==> config.mk <==
export PLATFORM = asap7
export DESIGN_NAME = btn_repeat
export DESIGN_NICKNAME = d
export VERILOG_FILES = /design/src/rtl/btn_repeat.sv
export SDC_FILE = /design/constraint.sdc
export NUM_CORES = 1
export LEC_CHECK = 0
export CAP_MARGIN = 20
export CORE_ASPECT_RATIO = 0.75
export CORE_MARGIN = 1.5
export CORE_UTILIZATION = 45
export CORNER = TC
export DETAILED_ROUTE_END_ITERATION = 16
export DONT_BUFFER_PORTS = 1
export MAX_ROUTING_LAYER = M5
export PLACE_DENSITY_LB_ADDON = 0.2
export SLEW_MARGIN = 10
export SYNTH_ARGS = -nofsm -noshare
export SYNTH_HDL_FRONTEND = slang
export SYNTH_SLANG_ARGS = --single-unit
==> constraint.sdc <==
# times in ps, capacitances in fF
create_clock -name clk -period 280 [get_ports clk]
set_input_delay 28 -clock clk [delete_from_list [all_inputs] [get_ports clk]]
set_output_delay 28 -clock clk [all_outputs]
set_load 1 [all_outputs]
==> src/rtl/btn_repeat.sv <==
// btn_repeat: press / typematic repeat / release event generator.
// One small FSM per button, plus a lowest-index event encoder.
module btn_repeat #(
    parameter  int N_BTN       = 4,
    parameter  int DELAY_TICKS = 500,
    parameter  int RATE_TICKS  = 100,
    parameter  int CNT_BITS    = 10,
    localparam int IDX_W       = (N_BTN > 1) ? $clog2(N_BTN) : 1
) (
    input  logic             clk,
    input  logic             rst,
    input  logic             tick,
    input  logic [N_BTN-1:0] btn_in,
    output logic [N_BTN-1:0] press,
    output logic [N_BTN-1:0] rpt,
    output logic [N_BTN-1:0] released,
    output logic [N_BTN-1:0] held,
    output logic             evt_valid,
    output logic [IDX_W-1:0] evt_idx,
    output logic             evt_repeat
);

    typedef enum logic [1:0] {
        IDLE,
        DELAY,
        REPEAT
    } state_t;

    localparam logic [CNT_BITS-1:0] DLY_LAST = CNT_BITS'(DELAY_TICKS - 1);
    localparam logic [CNT_BITS-1:0] RPT_LAST = CNT_BITS'(RATE_TICKS - 1);
    localparam logic [CNT_BITS-1:0] CNT_ONE  = CNT_BITS'(1);

    state_t              state_q [N_BTN];
    state_t              state_d [N_BTN];
    logic [CNT_BITS-1:0] cnt_q   [N_BTN];
    logic [CNT_BITS-1:0] cnt_d   [N_BTN];

    logic [N_BTN-1:0] press_d;
    logic [N_BTN-1:0] rpt_d;
    logic [N_BTN-1:0] rel_d;
    logic             evt_valid_d;
    logic [IDX_W-1:0] evt_idx_d;
    logic             evt_repeat_d;
    logic [3:0]       n_down;
    logic             multi;

    // Chord detect: more than one button down freezes every counter.
    always_comb begin
        n_down = '0;
        for (int i = 0; i < N_BTN; i++) begin
            n_down = n_down + {3'b000, btn_in[i]};
        end
        multi = (n_down > 4'd1);
    end

    // Per-button next state, counter and pulse generation.
    always_comb begin
        press_d = '0;
        rpt_d   = '0;
        rel_d   = '0;
        for (int i = 0; i < N_BTN; i++) begin
            state_d[i] = state_q[i];
            cnt_d[i]   = cnt_q[i];
            case (state_q[i])
                IDLE: begin
                    if (btn_in[i]) begin
                        press_d[i] = 1'b1;
                        cnt_d[i]   = '0;
                        state_d[i] = DELAY;
                    end
                end
                DELAY: begin
                    if (!btn_in[i]) begin
                        rel_d[i]   = 1'b1;
                        state_d[i] = IDLE;
                    end else if (tick && !multi) begin
                        if (cnt_q[i] == DLY_LAST) begin
                            rpt_d[i]   = 1'b1;
                            cnt_d[i]   = '0;
                            state_d[i] = REPEAT;
                        end else begin
                            cnt_d[i] = cnt_q[i] + CNT_ONE;
                        end
                    end
                end
                REPEAT: begin
                    if (!btn_in[i]) begin
                        rel_d[i]   = 1'b1;
                        state_d[i] = IDLE;
                    end else if (tick && !multi) begin
                        if (cnt_q[i] == RPT_LAST) begin
                            rpt_d[i] = 1'b1;
                            cnt_d[i] = '0;
                        end else begin
                            cnt_d[i] = cnt_q[i] + CNT_ONE;
                        end
                    end
                end
                default: begin
                    state_d[i] = IDLE;
                    cnt_d[i]   = '0;
                end
            endcase
        end
    end

    // Event encoder: lowest index with a press or repeat wins.
    always_comb begin
        evt_valid_d  = 1'b0;
        evt_idx_d    = '0;
        evt_repeat_d = 1'b0;
        for (int i = N_BTN - 1; i >= 0; i--) begin
            if (press_d[i] || rpt_d[i]) begin
                evt_valid_d  = 1'b1;
                evt_idx_d    = IDX_W'(i);
                evt_repeat_d = rpt_d[i];
            end
        end
    end

    // State, counters and all registered outputs.
    always_ff @(posedge clk) begin
        if (rst) begin
            for (int i = 0; i < N_BTN; i++) begin
                state_q[i] <= IDLE;
                cnt_q[i]   <= '0;
            end
            press      <= '0;
            rpt        <= '0;
            released   <= '0;
            held       <= '0;
            evt_valid  <= 1'b0;
            evt_idx    <= '0;
            evt_repeat <= 1'b0;
        end else begin
            for (int i = 0; i < N_BTN; i++) begin
                state_q[i] <= state_d[i];
                cnt_q[i]   <= cnt_d[i];
            end
            press      <= press_d;
            rpt        <= rpt_d;
            released   <= rel_d;
            held       <= btn_in;
            evt_valid  <= evt_valid_d;
            evt_idx    <= evt_idx_d;
            evt_repeat <= evt_repeat_d;
        end
    end

endmodule

=== After elaboration in Yosys (flattened, before gate mapping) ===
Memories as Yosys holds them, arrays and structs flattened.
Index checks and enable logic that the tools add are counted.

* Add/subtract/negate cells: 7
* Mux-type cells: 118
* $mul: 0
* Shift operators: 0
* Order comparisons: 1
* Bitwise gates (word level): 12
* Divide/modulo/power cells: 0
* Equality and inequality tests: 16
* Reduce and logical (&&, ||, !) cells: 20

{| class="wikitable"
|+ Operator list
! cell !! count
|-
| 10-bit 2-to-1 mux || 32
|-
| 10-bit case mux with 3 select lines || 4
|-
| 2-bit 2-to-1 mux || 26
|-
| 1-bit 2-to-1 mux || 48
|-
| 10-bit by 1-bit adder with 10-bit output, second input constant || 4
|-
| 10-bit by 7-bit == test with 1-bit output, second input constant || 4
|-
| 10-bit by 9-bit == test with 1-bit output, second input constant || 4
|-
| 2-bit case mux with 3 select lines || 4
|-
| 2-bit OR reduction || 9
|-
| 2-bit by 1-bit == test with 1-bit output, second input constant || 4
|-
| 2-bit == test, second input constant || 4
|-
| 2-bit zero test || 4
|-
| 1-bit OR || 8
|-
| 1-bit case mux with 2 select lines || 4
|-
| 3-bit by 1-bit adder with 4-bit output || 1
|-
| 4-bit by 1-bit greater-than comparator with 1-bit output, second input constant || 1
|-
| 1-bit logical OR || 4
|-
| 1-bit inverter || 4
|-
| 2-bit by 1-bit adder with 3-bit output || 1
|-
| 3-bit OR reduction || 1
|-
| 1-bit by 1-bit adder with 2-bit output || 1
|-
| 1-bit logical AND || 1
|-
| 1-bit zero test || 1
|}

* Register bits: 20
* Output and inout bits: 20
* Memories kept: 2
* Bits of input ports: 7
* Bits in writable memories: 48
* Latch bits: 0
* Memory bits (read-only): 0
* Word-level logic and storage cells: 187

{| class="wikitable"
|+ Memories
! memory !! depth !! width !! rd ports !! clocked after Yosys merged registers in !! write ports !! line !! text
|-
| cnt_q || 4 || 10 || 4 || 0 || 4 || 35 || <nowiki>logic [CNT_BITS-1:0] cnt_q [N_BTN];</nowiki>
|-
| state_q || 4 || 2 || 4 || 0 || 4 || 33 || <nowiki>state_t state_q [N_BTN];</nowiki>
|}

=== Logic depth before layout (Yosys ltp) ===
Gate-level depths: netlist of the first run.

* Depth after elaboration: 14
* Gate-level depth with buffers: 9
* Depth with buffers taken out: 6

=== Least setup slack after synthesis of the first run ===
Ideal clock, no wire load.

* Kind: reg-to-reg
* From: memory cnt_q[3][4]
* To: register evt_idx[1]
* Library setup time: 20.6 ps
* Clock period less this slack: 275.8 ps
* Arrival: 255.2 ps
* Cell stages (with the launch flop): 7
* Data required time: 259.4 ps
* Path buffers: 0
* Slack: 4.2 ps
* Cell sequence: DFFHQNx1 OR5x1 INVx1 AND4x1 OA21x2 AO221x1 AND4x1

{| class="wikitable"
|+ RTL lines
! element !! line !! text
|-
| from (decl) || 35 ||
|-
| to (signal assigned) || 145 || <nowiki>evt_idx <= evt_idx_d;</nowiki>
|-
| to (decl) || 19 || <nowiki>output logic [IDX_W-1:0] evt_idx,</nowiki>
|}

==> summary.txt, run 1 <==
Clocking
  • Root Driver: BUFx4
  • H-tree depth: 3
  • Skew-Pair Late Insertion Delay: 63 ps
  • TritonCTS Buffers: 9
  • CTS clk-pin slew, worst paths: 24 ps
  • CTS tree: done
  • Clock sinks: 68
  • CTS max path bufs: 2
  • CTS resizes: 0

Logic synthesis
  • Syn_area_per_cell: 0.132 µm²
  • Number of synthesized register bits: 68
  • Cell count after synthesis: 374
  • Post-synthesis sequential area ratio: 0.402
  • Ys Warns: 1
  • Synth cell types: 33
  • Top FF cell, synth: DFFHQNx1
  • Post-Syn Nets: 381
  • Ys async rst share: 0
  • Cell Area, Synth: 49.4 µm²

Route
  • Routed WL: 861 µm
  • Via-to-Cell Ratio: 6.80
  • Vias: 3305
  • Post-route DRC: 0
  • First-pass iteration count of the detailed router: 3
  • Antenna-violating nets left: 0
  • DR iter-0 viols: 67
  • DR WL/cell: 1.77 µm

Placed design
  • DPL Wire Length: 620 µm
  • Placer Congestion: 0.534
  • Worst slack, placed: 15.4 ps
  • PortBufs: 0
  • Cell Area, Placed: 52.3 µm²

Critical path
  • Critical Path Sink Type: register
  • Buffers plus inverters on the worst setup path: 0
  • R2r startpoint: cnt_q[1][1]
  • CP delay by family, top: simple AND/OR/NAND/NOR gates
  • Slowest-stage cell, CP: DFFHQNx1
  • CP Cell Sequence: OR4x1 > OR3x1 > AND3x1 > AO21x1 > OA21x2 > OA211x2
  • CP required: 337 ps
  • Max incr delay on CP: 60 ps
  • CP Launch Type: register
  • Crit-path max FO: 10
  • CP arrival: 328 ps
  • CP startpoint: cnt_q[1][1]
  • Crit path kind: register to register

Finish
  • Antenna Cells: 0
  • Commonest non-fill, non-tap cell in the layout: DFFHQNx1
  • Nets: 423
  • Fraction of layout instances using a drive strength above 1: 0.369
  • Fin area: 55.8 µm²
  • Layout area overhead: 13.1%
  • Final core occ: 0.520
  • Commonest cells after routing, fill and taps aside: DFFHQNx1 (68), OAI21x1 (39), INVx1 (37), BUFx3 (30), AND2x2 (29)

Die
  • Initial Utilization: 0.460
  • Die Area: 182 µm²
  • Core area: 107 µm²
  • Die X: 15.1 µm
  • Chip Height: 12.1 µm
  • Row count: 33
  • Num ports: 27

STA
  • Slew @ Worst Pin: 126 ps
  • Skew final: 3.71 ps
  • Tcrit/Tclk final: 0.968
  • Worst hold margin: 3.00 ps
  • Fmax: 3690 MHz
  • Final min period: 271 ps
  • Final Hold Violating Endpoints: 0
  • Setup WS post-layout: 9.03 ps
  • Final setup vio count: 0
  • Slew margin rel.: 0.607
  • RSZ-0062 raised after global routing: no
  • Pins Over Slew Limit: 0
  • Setup TNS: 0 ps

Power
  • Leakage: 53.2 nW
  • PwrDens: 10500 mW/mm²
  • Worst vdd ir: 2.69 mV

Global route
  • First-pass GRT wire length: 1440 µm
  • Total overflow reported by the global router: 0
  • Largest net degree at the start of global routing: 19
  • Vias in the first global route: 3119
  • All-Layer GR Usage: 0.0775

Worst hold path
  • Hold WC Path Type: primary input to register
  • Hold Startpoint: rst

Flow run
  • Max_cap viols: 0

Outcome
  • Outcome: completed
[layer usage]
layer | track usage | vias to the layer above | routed length (µm)
M1 | - | 1384 | -
M2 | 0.145 | 1799 | 398
M3 | 0.109 | 101 | 390
M4 | 0.0231 | 21 | 55
M5 | 0.0143 | 0 | 16
M6 | - | 0 | 0
M7 | - | - | 0
[final timing paths]
| kind | cells after the start | slack [ps] | endpoint |
|---|---|---|---|
| hold / removal | 3 | 3 | evt_idx[0] |
| setup / recovery | 6 | 9 | cnt_q[1][6] |
| setup reg to reg | 6 | 9 | cnt_q[1][6] |
| hold reg to reg | 1 | 66 | state_q[0][0] |
[power breakdown]
| group | switching [mW] | internal [mW] | leakage (nW) |
|---|---|---|---|
| logic | 0.0231 | 0.0220 | 35.3 |
| registers | 0.00510 | 0.292 | 15.0 |
| clock network | 0.111 | 0.135 | 2.86 |
| total | 0.139 | 0.449 | 53.2 |
[cell families after synthesis]
group           Yosys count  synth area share
simple gates            143             0.268
compound gates           98             0.231
flops                    68             0.402
buf+inv                  54            0.0638
xor+xnor                 11            0.0360
[tightest hold or removal path, delay by kind of cell]
| kind | cells | cell delay [ps] |
|---|---|---|
| compound gates | 1 | 17 |
| buf+inv | 1 | 21 |
| simple gates | 1 | 16 |
[registers in the layout, summed over array words and instances, names as in the netlist]
register and flops:
released 4, state_q 8, evt_valid 1, press 4, held 4, rpt 4
evt_idx 2, cnt_q 40, evt_repeat 1
[Yosys cell counts (8+ instances only)]
library cell   n  area (µm²)
DFFHQNx1      68        19.8
AND2x2        29        2.54
NOR2x1        16        1.40
BUFx2         11       0.802
AO21x1        11       0.962
AND3x1        27        2.36
NAND2x1        8       0.700
OR2x2         14        1.22
OA21x2        13        1.33
INVx1         37        1.62
XOR2x2         8        1.28
OAI21x1       39        4.55
OA211x2       24        2.80
OR3x1         28        2.45
[through the flow]
| step | total power [mW] | std cells |
|---|---|---|
| 3_5_place_dp | 0.349 | 452 |
| 4_1_cts | 0.591 | 485 |
| 5_1_grt | 0.603 | 486 |
| 2_1_floorplan | 0.349 | 374 |
| 6_report | 0.588 | 486 |
| 3_3_place_gp | 0.349 | 452 |
[area by class of cell]
| type | count | area [µm²] |
|---|---|---|
| Timing Repair Buffer | 48 | 3.94 |
| Clock inverter | 4 | 0.321 |
| Fill cell | 551 | 51.5 |
| Multi-Input combinational cell | 252 | 26.4 |
| Clock buffer | 11 | 1.79 |
| Sequential cell | 68 | 19.8 |
| Tap cell | 66 | 1.92 |
| Inverter | 37 | 1.62 |
[what timing repair did]
action                                  4_1_cts  5_1_grt
hold buffers                                 18        0
endpoints found under the setup margin        0        3
hold endpoints to repair                     25        0
setup buffers                                 0        1
Note: power is estimated with default switching activity, not from simulation.
==> run 2: changes to the inputs <==
--- a/config.mk
+++ b/config.mk
@@ -12,8 +12,9 @@
 export CORNER = TC
 export DETAILED_ROUTE_END_ITERATION = 16
 export DONT_BUFFER_PORTS = 1
+export HOLD_SLACK_MARGIN = 3.0
 export MAX_ROUTING_LAYER = M5
-export PLACE_DENSITY_LB_ADDON = 0.2
+export PLACE_DENSITY = 0.66
 export SLEW_MARGIN = 10
 export SYNTH_ARGS = -nofsm -noshare
 export SYNTH_HDL_FRONTEND = slang
==> summary.txt, run 2 (synthesized netlist as in run 1, its figures left out) <==
Route
  • Routed WL: 848 µm
  • Vias: 3312
  • Via-to-Cell Ratio: 6.79
  • First-pass iteration count of the detailed router: 4
  • DR WL/cell: 1.74 µm
  • WL M4: 61 µm
  • Wire length on M3: 379 µm
  • M2 Routed Length: 388 µm
  • Post-route DRC: 0
  • Antenna-violating nets left: 0
  • Top routing layer used: M5
  • DR iter-0 viols: 87

Finish
  • Final non-filler cell total: 488
  • Largest register FFs: 40
  • Commonest cells after routing, fill and taps aside: DFFHQNx1 (68), OAI21x1 (39), INVx1 (37), AND2x2 (29)
  • Antenna Cells: 0
  • Nets: 424
  • Largest regs: cnt_q x40, state_q x8
  • Most flop-heavy register: cnt_q
  • Fraction of layout instances using a drive strength above 1: 0.372
  • Fin area: 55.8 µm²
  • Commonest non-fill, non-tap cell in the layout: DFFHQNx1
  • Layout area overhead: 13.0%

Flow run
  • Max_cap viols: 0

Power
  • Worst vdd ir: 3.36 mV
  • Internal power: 0.433 mW
  • Net Sw Frac: 0.243
  • PwrDens: 10200 mW/mm²
  • Reg power frac: 0.519
  • Logic pwr share: 0.081
  • Leakage: 52.9 nW
  • Sw power: 0.139 mW
  • Clock Power Share: 0.400

Critical path
  • Critical Path Sink Type: register
  • Crit-path max FO: 10
  • CP startpoint: cnt_q[3][1]
  • CP arrival: 326 ps
  • Crit path kind: register to register
  • CP Launch Type: register
  • R2r startpoint: cnt_q[3][1]
  • CP required: 339 ps

Die
  • Num ports: 27
  • Initial Utilization: 0.460
  • Die X: 15.1 µm
  • Die Area: 182 µm²
  • Core area: 107 µm²
  • Chip Height: 12.1 µm
  • Row count: 33

STA
  • Setup TNS: 0 ps
  • Final Hold Violating Endpoints: 0
  • Final setup vio count: 0
  • Worst hold margin: 8.10 ps
  • Fmax: 3740 MHz
  • Slew @ Worst Pin: 122 ps
  • Pins Over Slew Limit: 0
  • Final min period: 267 ps
  • Skew final: 4.59 ps
  • Tcrit/Tclk final: 0.954
  • Slew margin rel.: 0.619
  • RSZ-0062 raised after global routing: no

Clocking
  • CTS tree: done
  • Skew-Pair Late Insertion Delay: 65 ps
  • CTS clk-pin slew, worst paths: 25 ps
  • Root Driver: BUFx4
  • CTS max path bufs: 2
  • H-tree depth: 3
  • # Post-CTS Setup Buffers: 0
  • Clock sinks: 68
  • TritonCTS Buffers: 9

Global route
  • Vias in the first global route: 3124
  • Largest net degree at the start of global routing: 19
  • Total overflow reported by the global router: 0
  • First-pass GRT wire length: 1390 µm
  • All-Layer GR Usage: 0.0759

Placed design
  • PortBufs: 0
  • DPL Wire Length: 615 µm
  • Cell Area, Placed: 52.4 µm²
  • Placer Congestion: 0.517
  • Inst Count DP: 452

Worst hold path
  • Hold WC Path Type: primary input to register
  • Hold Startpoint: btn_in[2]

Outcome
  • Outcome: completed
## run 2: worst paths after layout
check	cells past startpoint	end	slack, ps
worst max-delay path	6	cnt_q[3][5]	13
worst min-delay path	4	cnt_q[2][2]	8
worst min register to register	1	state_q[0][0]	61
worst max register to register	6	cnt_q[3][5]	13
## run 2: power by group through the flow
stage	logic (mW)	registers, mW	clock network (mW)
final	0.0462	0.297	0.229
after detailed placement	0.0405	0.309	0
after global routing	0.0487	0.297	0.241
after CTS	0.0467	0.297	0.231
after floorplan	0.0407	0.308	0
after global placement	0.0403	0.309	0
## run 2: cell type report
class | instances | area, µm²
well taps | 66 | 1.92
flip-flops and latches | 68 | 19.8
clock buffers | 12 | 1.63
inverters | 37 | 1.62
clock inverters | 4 | 0.335
repair buffers | 49 | 4.05
multi-input cells | 252 | 26.4
fillers | 538 | 51.5
## run 2: what timing repair did
action	4_1_cts	5_1_grt
hold buffers	20	0
endpoints found under the hold margin	25	0
resized for setup	0	0
## run 2: metal layers
metal	up-vias	global-route usage
M1	1387	-
M2	1794	0.138
M3	105	0.107
M4	26	0.0272
M5	0	0.0132
M6	0	-
M7	-	-
## run 2: stage by stage
step / total power, mW / setup WS [ps] / utilization
after CTS: 0.574 / 13.6 / 0.520
final: 0.572 / 12.8 / 0.520
after global placement: 0.349 / 17.7 / 0.488
after global routing: 0.587 / 3.77 / 0.520
after floorplan: 0.349 / 4.19 / -
after detailed placement: 0.350 / 15.1 / 0.488
## run 2: critical path, cell delays in order (launching register included)
cell and delay (ps):
DFFHQNx1 57, OR2x2 36, NOR3x1 27, AND5x1 47, OAI22x1 14, OA21x2 36, OA211x2 43
==> run 3: changes to the inputs <==
==> constraint.sdc (replaced) <==
# times in ps, capacitances in fF
create_clock -name clk -period 240 [get_ports clk]
set_input_delay 24 -clock clk [delete_from_list [all_inputs] [get_ports clk]]
set_output_delay 24 -clock clk [all_outputs]
set_load 1 [all_outputs]
==> summary.txt, run 3 (synthesized netlist as in run 1, its figures left out) <==
Global route
  • Total overflow reported by the global router: 0
  • First-pass GRT wire length: 1600 µm
  • Largest net degree at the start of global routing: 19
  • Vias in the first global route: 3542
  • All-Layer GR Usage: 0.0865

Critical path
  • CP Launch Type: register
  • R2r startpoint: cnt_q[1][5]
  • Critical Path Sink Type: register
  • CP required: 298 ps
  • Crit path kind: register to register
  • Crit-path max FO: 5
  • Max incr delay on CP: 57 ps
  • Reg2reg end: cnt_q[1][8]
  • CP arrival: 315 ps
  • Slowest-stage cell, CP: DFFHQNx1
  • Flop-to-flop setup slack: -16 ps
  • Worst reg2reg path depth: 6
  • CP Cell Sequence: OR4x1 > OR3x1 > AND3x1 > AO21x1 > OA21x2 > OA211x2

Route
  • Post-route DRC: 0
  • DR WL/cell: 1.65 µm
  • Wire length on M3: 432 µm
  • Antenna-violating nets left: 0
  • First-pass iteration count of the detailed router: 3
  • Via-to-Cell Ratio: 6.51
  • DR iter-0 viols: 112
  • M2 Routed Length: 420 µm
  • WL M4: 65 µm
  • Routed WL: 941 µm
  • Vias: 3708

STA
  • Final setup vio count: 19
  • Slew @ Worst Pin: 136 ps
  • Setup TNS: -158 ps
  • Final min period: 256 ps
  • Setup WS post-layout: -16.2 ps
  • RSZ-0062 raised after global routing: yes
  • Tcrit/Tclk final: 1.07
  • Slew margin rel.: 0.574
  • Skew final: 4.08 ps
  • Pins Over Slew Limit: 0
  • Final Hold Violating Endpoints: 0
  • Fmax: 3900 MHz

Finish
  • Most flop-heavy register: cnt_q
  • Final core occ: 0.590
  • Fill count: 555
  • Layout area overhead: 28.3%
  • Fraction of layout instances using a drive strength above 1: 0.484
  • Antenna Cells: 0
  • Commonest non-fill, non-tap cell in the layout: BUFx3
  • Nets: 506
  • Largest regs: cnt_q x40, state_q x8
  • Commonest cells after routing, fill and taps aside: BUFx3 (91), DFFHQNx1 (68), OAI21x1 (39), INVx1 (37), BUFx2 (31)
  • Final non-filler cell total: 570
  • Fin area: 63.3 µm²
  • Largest register FFs: 40

Worst hold path
  • Hold WC Path Type: primary input to register
  • Worst hold endpoint: cnt_q[0][3]
  • WHS Path Cells: 3
  • Hold Startpoint: btn_in[0]

Die
  • Num ports: 27
  • Chip Height: 12.1 µm
  • Die X: 15.1 µm
  • Die Area: 182 µm²
  • Row count: 33
  • Initial Utilization: 0.460
  • Core area: 107 µm²

Power
  • Design Power: 0.660 mW
  • PwrDens: 10400 mW/mm²
  • Worst vdd ir: 2.70 mV
  • Leakage: 68.0 nW

Placed design
  • DPL Wire Length: 660 µm
  • Cell Area, Placed: 57.7 µm²
  • Inst Count DP: 508
  • PortBufs: 0
  • Placer Congestion: 0.524

Clocking
  • H-tree depth: 3
  • TritonCTS Buffers: 9
  • CTS tree: done
  • Skew-Pair Late Insertion Delay: 63 ps
  • CTS clk-pin slew, worst paths: 24 ps
  • Root Driver: BUFx4
  • Clock sinks: 68
  • CTS max path bufs: 2

Outcome
  • Failing checks: setup timing
  • Outcome: finished with violations

Flow run
  • Max_cap viols: 0
run 3: cell count changes in the layout (fill, tap and decap cells not counted), sizes merged:
cell / delta
BUF: +78
OA21: +4
run 3: report_power, final:
part / switching, mW / internal [mW] / total (mW)
Sequential: 0.00345 / 0.341 / 0.344
Clock: 0.127 / 0.115 / 0.242
Combinational: 0.0344 / 0.0398 / 0.0743
run 3: how the worst max path moves through the flow:
stage	startpoint	to
after global routing	cnt_q[1][6]	cnt_q[1][8]
after global placement	cnt_q[1][1]	cnt_q[1][6]
after floorplan	cnt_q[3][4]	evt_idx[1]
after detailed placement	cnt_q[1][1]	cnt_q[1][6]
after CTS	cnt_q[3][4]	evt_idx[1]
final	cnt_q[1][5]	cnt_q[1][8]
run 3: per-layer routing:
| layer | vias up | part of all wire | GRT usage |
|---|---|---|---|
| M7 | - | 0 | - |
| M6 | 0 | 0 | - |
| M5 | 0 | 0.022 | 0.0165 |
| M4 | 24 | 0.069 | 0.0250 |
| M3 | 125 | 0.46 | 0.124 |
| M2 | 2001 | 0.45 | 0.159 |
| M1 | 1558 | - | - |
run 3: through the flow:
step | hold slack [ps] | setup WS (ps)
final | 6.58 | -16.2
after global routing | 3.58 | -23.3
after CTS | 3.39 | -15.4
after detailed placement | 28.8 | -26.1
after global placement | 28.7 | -21.8
after floorplan | 42.2 | -34.7
run 3: cell type report:
cell class | count | area (µm²) | share of cell area
Multi-Input combinational cell | 256 | 27.2 | 0.429
Tap cell | 66 | 1.92 | 0.0304
Timing Repair Buffer | 127 | 11.0 | 0.174
Clock inverter | 4 | 0.365 | 0.00576
Clock buffer | 12 | 1.40 | 0.0221
Inverter | 37 | 1.62 | 0.0256
Sequential cell | 68 | 19.8 | 0.313
run 3: critical path: cells and delay by family, from the launching register on:
kind	cells	cell delay (ps)
and+or+nand+nor	3	101
AOI/OAI and AO/OA	3	93
DFF	1	57
run 3: timing repair:
item,CTS,global route
setup buffers,9,2
hold buffers,30,0
resized for setup,5,1
pin swaps,24,29
endpoints found under the hold margin,28,0
cloned,5,0
setup endpoints to repair,35,39
